<file path="src/rtl/cisr_row_decoder.sv">
// cisr_row_decoder: buffers CISR row lengths and value/index beats, assigns
// row IDs in CISR order. Define CISR_ROW_STATS_EN for zero_rows/pad_slots.
module cisr_row_decoder #(
    parameter int NUM_CHANNELS   = 4,
    parameter int LEN_FIFO_DEPTH = 8,
    parameter int VI_FIFO_DEPTH  = 4,
    parameter int ROW_ID_W       = 32
) (
    input  logic                             clk,
    input  logic                             rst_l,
    input  logic [NUM_CHANNELS*32-1:0]       row_lengths,
    input  logic                             len_rdy,
    input  logic                             len_done,
    input  logic [NUM_CHANNELS*32-1:0]       values,
    input  logic [NUM_CHANNELS*32-1:0]       column_indices,
    input  logic                             vi_rdy,
    input  logic                             out_ready,
    output logic                             out_valid,
    output logic [NUM_CHANNELS*32-1:0]       out_values,
    output logic [NUM_CHANNELS*32-1:0]       out_col_indices,
    output logic [NUM_CHANNELS*ROW_ID_W-1:0] out_row_ids,
    output logic [NUM_CHANNELS-1:0]          out_slot_valid,
    output logic [NUM_CHANNELS-1:0]          out_row_last,
    output logic                             len_overflow,
    output logic                             vi_overflow,
`ifdef CISR_ROW_STATS_EN
    output logic [31:0]                      zero_rows,
    output logic [31:0]                      pad_slots,
`endif
    output logic                             done
);
    localparam int LA = $clog2(LEN_FIFO_DEPTH);
    localparam int VA = $clog2(VI_FIFO_DEPTH);
    localparam int CW = NUM_CHANNELS * 32;
    localparam int VW = 2 * CW;
    localparam logic [ROW_ID_W-1:0] ID_ONE = 1;
    localparam logic [LA:0]         LP_ONE = 1;
    localparam logic [VA:0]         VP_ONE = 1;

    typedef enum logic [1:0] {IDLE, RUN, DRAIN, FINISHED} state_t;
    state_t state;

    logic [31:0]             len_mem [NUM_CHANNELS][LEN_FIFO_DEPTH];
    logic [LA:0]             len_wp [NUM_CHANNELS];
    logic [LA:0]             len_rp [NUM_CHANNELS];
    logic [31:0]             len_head [NUM_CHANNELS];
    logic [NUM_CHANNELS-1:0] len_empty;
    logic [NUM_CHANNELS-1:0] len_full;

    logic [VW-1:0]           vi_mem [VI_FIFO_DEPTH];
    logic [VA:0]             vi_wp;
    logic [VA:0]             vi_rp;
    logic [VW-1:0]           vi_head;
    logic                    vi_empty;
    logic                    vi_full;

    logic [31:0]             remain [NUM_CHANNELS];
    logic [ROW_ID_W-1:0]     cur_id [NUM_CHANNELS];
    logic [ROW_ID_W-1:0]     next_row_id;
    logic                    len_seen;

    logic                    live;
    logic                    len_push;
    logic                    vi_push;
    logic                    fire;
    logic                    stall;
    logic                    drained;
    logic [NUM_CHANNELS-1:0] busy;
    logic [NUM_CHANNELS-1:0] ch_ok;
    logic [NUM_CHANNELS-1:0] fetch;
    logic [ROW_ID_W-1:0]     fetch_id [NUM_CHANNELS];
    logic [ROW_ID_W-1:0]     fetch_cnt;

    always_comb begin
        for (int c = 0; c < NUM_CHANNELS; c++) begin
            len_empty[c] = len_wp[c] == len_rp[c];
            len_full[c]  = (len_wp[c][LA] != len_rp[c][LA]) &&
                           (len_wp[c][LA-1:0] == len_rp[c][LA-1:0]);
            len_head[c]  = len_mem[c][len_rp[c][LA-1:0]];
            busy[c]      = remain[c] != 32'd0;
            // an idle channel is padding only once no more lengths can come
            ch_ok[c]     = busy[c] || (len_empty[c] && len_seen);
        end
    end

    assign vi_empty = vi_wp == vi_rp;
    assign vi_full  = (vi_wp[VA] != vi_rp[VA]) &&
                      (vi_wp[VA-1:0] == vi_rp[VA-1:0]);
    assign vi_head  = vi_mem[vi_rp[VA-1:0]];

    assign live      = state != FINISHED;
    assign len_push  = live && len_rdy && !(|len_full);
    assign vi_push   = live && vi_rdy && !vi_full;
    assign out_valid = !vi_empty && (&ch_ok);
    assign fire      = out_valid && out_ready;
    assign stall     = out_valid && !out_ready;
    assign drained   = (&len_empty) && vi_empty &&
                       !(|busy) && !out_valid;

    // lower channels take lower IDs within a cycle
    always_comb begin
        fetch_cnt = '0;
        for (int c = 0; c < NUM_CHANNELS; c++) begin
            fetch[c]    = !busy[c] && !len_empty[c] && !stall;
            fetch_id[c] = next_row_id + fetch_cnt;
            if (fetch[c]) fetch_cnt = fetch_cnt + ID_ONE;
        end
    end

    always_comb begin
        out_values      = '0;
        out_col_indices = '0;
        out_row_ids     = '0;
        out_slot_valid  = '0;
        out_row_last    = '0;
        if (out_valid) begin
            out_values      = vi_head[VW-1:CW];
            out_col_indices = vi_head[CW-1:0];
            for (int c = 0; c < NUM_CHANNELS; c++) begin
                if (busy[c]) begin
                    out_slot_valid[c] = 1'b1;
                    out_row_last[c]   = remain[c] == 32'd1;
                    out_row_ids[c*ROW_ID_W +: ROW_ID_W] = cur_id[c];
                end
            end
        end
    end

    always_ff @(posedge clk) begin
        if (len_push) begin
            for (int c = 0; c < NUM_CHANNELS; c++)
                len_mem[c][len_wp[c][LA-1:0]] <= row_lengths[c*32 +: 32];
        end
        if (vi_push)
            vi_mem[vi_wp[VA-1:0]] <= {values, column_indices};
    end

    always_ff @(posedge clk) begin
        if (!rst_l) begin
            state        <= IDLE;
            len_seen     <= 1'b0;
            len_overflow <= 1'b0;
            vi_overflow  <= 1'b0;
            done         <= 1'b0;
            next_row_id  <= '0;
            vi_wp        <= '0;
            vi_rp        <= '0;
            for (int c = 0; c < NUM_CHANNELS; c++) begin
                len_wp[c] <= '0;
                len_rp[c] <= '0;
                remain[c] <= '0;
                cur_id[c] <= '0;
            end
        end else begin
            if (live && len_rdy && (|len_full)) len_overflow <= 1'b1;
            if (live && vi_rdy && vi_full) vi_overflow <= 1'b1;
            if (vi_push) vi_wp <= vi_wp + VP_ONE;
            if (fire) vi_rp <= vi_rp + VP_ONE;
            for (int c = 0; c < NUM_CHANNELS; c++) begin
                if (len_push) len_wp[c] <= len_wp[c] + LP_ONE;
                if (fetch[c]) begin
                    len_rp[c] <= len_rp[c] + LP_ONE;
                    remain[c] <= len_head[c];
                    if (len_head[c] != 32'd0) cur_id[c] <= fetch_id[c];
                end else if (fire && busy[c]) begin
                    remain[c] <= remain[c] - 32'd1;
                end
            end
            next_row_id <= next_row_id + fetch_cnt;
            if (live && len_done) len_seen <= 1'b1;
            unique case (state)
                IDLE:     if (len_rdy || vi_rdy) state <= RUN;
                RUN:      if (len_seen) state <= DRAIN;
                DRAIN: begin
                    if (drained) begin
                        state <= FINISHED;
                        done  <= 1'b1;
                    end
                end
                FINISHED: done <= 1'b1;
                default:  state <= IDLE;
            endcase
        end
    end

`ifdef CISR_ROW_STATS_EN
    logic [31:0] zero_inc;
    logic [31:0] pad_inc;

    function automatic logic [31:0] sat_add(input logic [31:0] a,
                                            input logic [31:0] b);
        logic [32:0] s;
        s = {1'b0, a} + {1'b0, b};
        return s[32] ? '1 : s[31:0];
    endfunction

    always_comb begin
        zero_inc = '0;
        pad_inc  = '0;
        for (int c = 0; c < NUM_CHANNELS; c++) begin
            if (fetch[c] && len_head[c] == 32'd0) zero_inc = zero_inc + 32'd1;
            if (fire && !busy[c]) pad_inc = pad_inc + 32'd1;
        end
    end

    always_ff @(posedge clk) begin
        if (!rst_l) begin
            zero_rows <= '0;
            pad_slots <= '0;
        end else begin
            zero_rows <= sat_add(zero_rows, zero_inc);
            pad_slots <= sat_add(pad_slots, pad_inc);
        end
    end
`endif

endmodule
</file>
<file path="config.mk">
export PLATFORM = ihp-sg13g2
export DESIGN_NAME = cisr_row_decoder
export DESIGN_NICKNAME = d
export VERILOG_FILES = /design/src/rtl/cisr_row_decoder.sv
export SDC_FILE = /design/constraint.sdc
export NUM_CORES = 2
export LEC_CHECK = 0
export CAP_MARGIN = 20
export CORE_MARGIN = 25
export CORE_UTILIZATION = 55
export DETAILED_ROUTE_END_ITERATION = 6
export DONT_BUFFER_PORTS = 1
export GPL_TIMING_DRIVEN = 0
export PLACE_DENSITY = 0.74
export SLEW_MARGIN = 10
export SYNTH_ARGS = -nofsm -noshare
export SYNTH_HDL_FRONTEND = slang
export SYNTH_SLANG_ARGS = --single-unit
export TNS_END_PERCENT = 20
</file>
<file path="constraint.sdc">
create_clock -name clk -period 5.2 [get_ports clk]
set_clock_uncertainty 0.2 [all_clocks]
set_input_delay 0.26 -clock clk [delete_from_list [all_inputs] [get_ports clk]]
set_output_delay 0.26 -clock clk [all_outputs]
set_load 0.02 [all_outputs]
</file>
==> impl_metrics.ini <==
[place]
portBuffers = 0
place_congestion = 0.582
dp_hpwl_mm = 381
place_ws_ns = 1.01
dpl_cell_area_mm2 = 0.227

[critical_path]
path_cells = buf_1, nor4_1, nand4_1, buf_1, nor3_1, buf_4, buf_1, nor4_1, o21ai_1, buf_4, buf_8, buf_1, buf_8, buf_2, buf_1, nor2b_1
critical_path_required_ns = 4.74
arrival_ns = 4.25
cp-start-kind = flip-flop
crit_path_frequent_cell = buf_1
critPathCaptureType = output port
critical_path_class = flip-flop to output port
crit_slowest_cell = buf_1
max_stage_delay_ns = 0.46
crit_fanout = 8

[global_route]
use_metal2 = 0.324
grt_antenna_before_repair = 19
metal3_usage = 0.223
grt_pass1_vias = 79996
grt_pass1_wl_mm = 690
gr-total-overflow = 0
busiest_layer = Metal2
grt_max_degree = 17
use_metal4 = 0.00904
grt_usage = 0.137

[floorplanning]
die_x_um = 663
dieArea_mm2 = 0.439
initial_core_util = 0.554
coreArea_mm2 = 0.372
taps = 0
io_pins = 786
die_h_um = 663
rows = 161

[cts]
cts_made_buffers = 379
htree_levels = 6
clock_latency_ns = 0.47
post_cts_resized = 0
cts.sinks = 2382
cts_tree = built
cts_root_buf = buf_16
cts_max_path_buffers = 4
clkSlewWorstSetupHoldPaths_ns = 0.02

[routing]
wl_per_cell_um = 39.9
drc = 0
drt_iter0_drc = 4497
drtAntennaViolNets = 0
routed_wirelength_mm = 486
dr.pass1.iters = 5
vias_per_cell = 6.21
dr_total_vias = 75564

[yosys]
synthSimpleGateAreaFrac = 0.0649
syn_area_mm2 = 0.206
yosysWarnings = 1
ys_top_cells_by_count = dfrbpq_1 (2382), mux2_1 (2242), buf_1 (821)
ys_seq_area_frac = 0.565
yosys-top-cells-area = dfrbpq_1 (57%), mux2_1 (20%), mux4_1 (8.9%)
yosysMostFrequentCell = dfrbpq_1
syn_area_per_cell_um2 = 24.3
synth_xor_xnor_area_share = 0.0102
synth_top_area_cell = dfrbpq_1
synth_cells = 8491
synth_comb_area_leader = multiplexers
synth_top_area_frac = 0.565
synth_mux_area_frac = 0.286
synth_top_flop_cell = dfrbpq_1
ys_seq_elements = 2382
ys_types = 37
synth_compound_area_frac = 0.0237

[finish]
syn_to_final_growth_pct = 22.1
fin_area_mm2 = 0.252
fin_nets = 12545
n_antenna_cell = 0
num-fill-cells = 15726
layout-drive-gt1-share = 0.0646

[run_status]
outcome = finished, violations left
violations = fanout limit

[timing]
fin_crit_sh = 0.905
max-slew-margin-rel = 0.569
worst_slew_pin_slew_ns = 1.08
timing.final.ws_setup_ns = 0.494
fanout_violations = 1
fmax_mhz = 212
hold_viol_final = 0
setup_viol = 0
final_max_slew_viol_count = 0
layout_min_cycle_time_ns = 4.71
rsz0062_at_grt = false
timing.setup.tns_ns = 0

[flow_run]
cap_violations = 0

[pwr]
power.leakage_nw = 9500
vdd_drop_max_mv = 6.79
p_per_area_mw_per_mm2 = 263

[min_path]
hold_class = flip-flop to flip-flop
-- through the flow --
stage          cells  hold WS [ns]  power, mW  utilization
2_1_floorplan  10872        0.0634       44.0            -
3_3_place_gp   10872        0.0758       47.9        0.601
3_5_place_dp   11366        0.0785       48.9        0.610
4_1_cts        12165      0.000630       66.0        0.677
5_1_grt        12176        0.0175       68.2        0.677
6_report       12176        0.0826       66.2        0.677
-- where the power goes --
part           switching, mW  total, mW  internal, mW
combinational           8.77       16.1          7.34
clock                   5.72       16.9          11.2
sequential              1.68       33.1          31.4
-- critical path, delay by kind of cell (launching register included) --
family / cells / cell delay [ns]
and+or+nand+nor: 5 / 1.32
DFF: 1 / 0.16
AOI/OAI and AO/OA: 1 / 0.12
buffers and inverters: 10 / 2.18
-- repair_timing --
| action | 4_1_cts | 5_1_grt |
|---|---|---|
| hold buffers | 397 | 0 |
| setup buffers | 0 | 0 |
| hold endpoints to repair | 2063 | 0 |
-- registers in the layout, summed over array words and instances (netlist names), 2 cells and up, named ones only --
signal,count
len_mem,1024
vi_mem,1024
cur_id,128
remain,128
next_row_id,32
len_rp,16
len_wp,16
vi_rp,3
vi_wp,3
state,2
-- layout make-up --
class	count	area [um2]	share of cell area
Clock inverter	1	7.26	0.0000288
Tie cell	2382	17300	0.0686
Clock buffer	401	18200	0.0722
Timing Repair Buffer	902	10100	0.0403
Multi-Input combinational cell	4856	79400	0.315
Sequential cell	2382	117000	0.463
Buffer	1173	9860	0.0391
Inverter	79	430	0.00171
-- layer usage --
layer,wire [um],share of wire
Metal4,19200,0.040
Metal2,248000,0.51
Metal3,218000,0.45
Metal5,1630,0.0034
-- cell families (layout without fill, tap and decap cells) --
logic type | count (synthesis) | in the layout
AO/OA/AOI/OAI | 502 | 502
XOR/XNOR | 145 | 145
buffers and inverters | 1252 | 2556
flip-flops | 2382 | 2382
multiplexers | 2724 | 2724
other | 1 | 2382
AND/OR/NAND/NOR | 1485 | 1485
-- cell usage in the layout, fill, tap and decap left out, types with 14 or more instances in the layout --
cell type / Yosys / routed
a21oi_1: 109 / 109
a221oi_1: 31 / 31
a22oi_1: 61 / 61
and2_1: 171 / 171
buf_1: 821 / 1326
buf_16: 1 / 402
buf_2: 258 / 258
buf_4: 75 / 75
buf_8: 18 / 18
dfrbpq_1: 2382 / 2382
dlygate4sd3_1: 0 / 397
inv_1: 79 / 79
mux2_1: 2242 / 2242
mux4_1: 482 / 482
nand2_1: 244 / 244
nand2b_1: 62 / 62
nand3_1: 180 / 180
nand3b_1: 18 / 18
nand4_1: 42 / 42
nor2_1: 235 / 235
nor2b_1: 291 / 291
nor3_1: 77 / 77
nor4_1: 71 / 71
nor4_2: 18 / 18
o21ai_1: 287 / 287
or2_1: 18 / 18
or3_1: 14 / 14
or4_1: 18 / 18
tiehi: 1 / 2382
xnor2_1: 91 / 91
xor2_1: 54 / 54
-- path summary, 6_finish.rpt --
| check | startpoint | end | slack (ns) | cells past startpoint |
|---|---|---|---|---|
| max reg2reg | len_rp[0][0]$_SDFFCE_PN0P_ | cur_id[0][2]$_SDFFCE_PN0P_ | 1.21 | 17 |
| min | cur_id[3][20]$_SDFFCE_PN0P_ | cur_id[3][20]$_SDFFCE_PN0P_ | 0.08 | 2 |
| min reg2reg | cur_id[3][20]$_SDFFCE_PN0P_ | cur_id[3][20]$_SDFFCE_PN0P_ | 0.08 | 2 |
| max | remain[1][28]$_SDFFCE_PN0P_ | out_row_last[3] | 0.49 | 16 |
No activity file was read; power rests on OpenSTA's default activity.
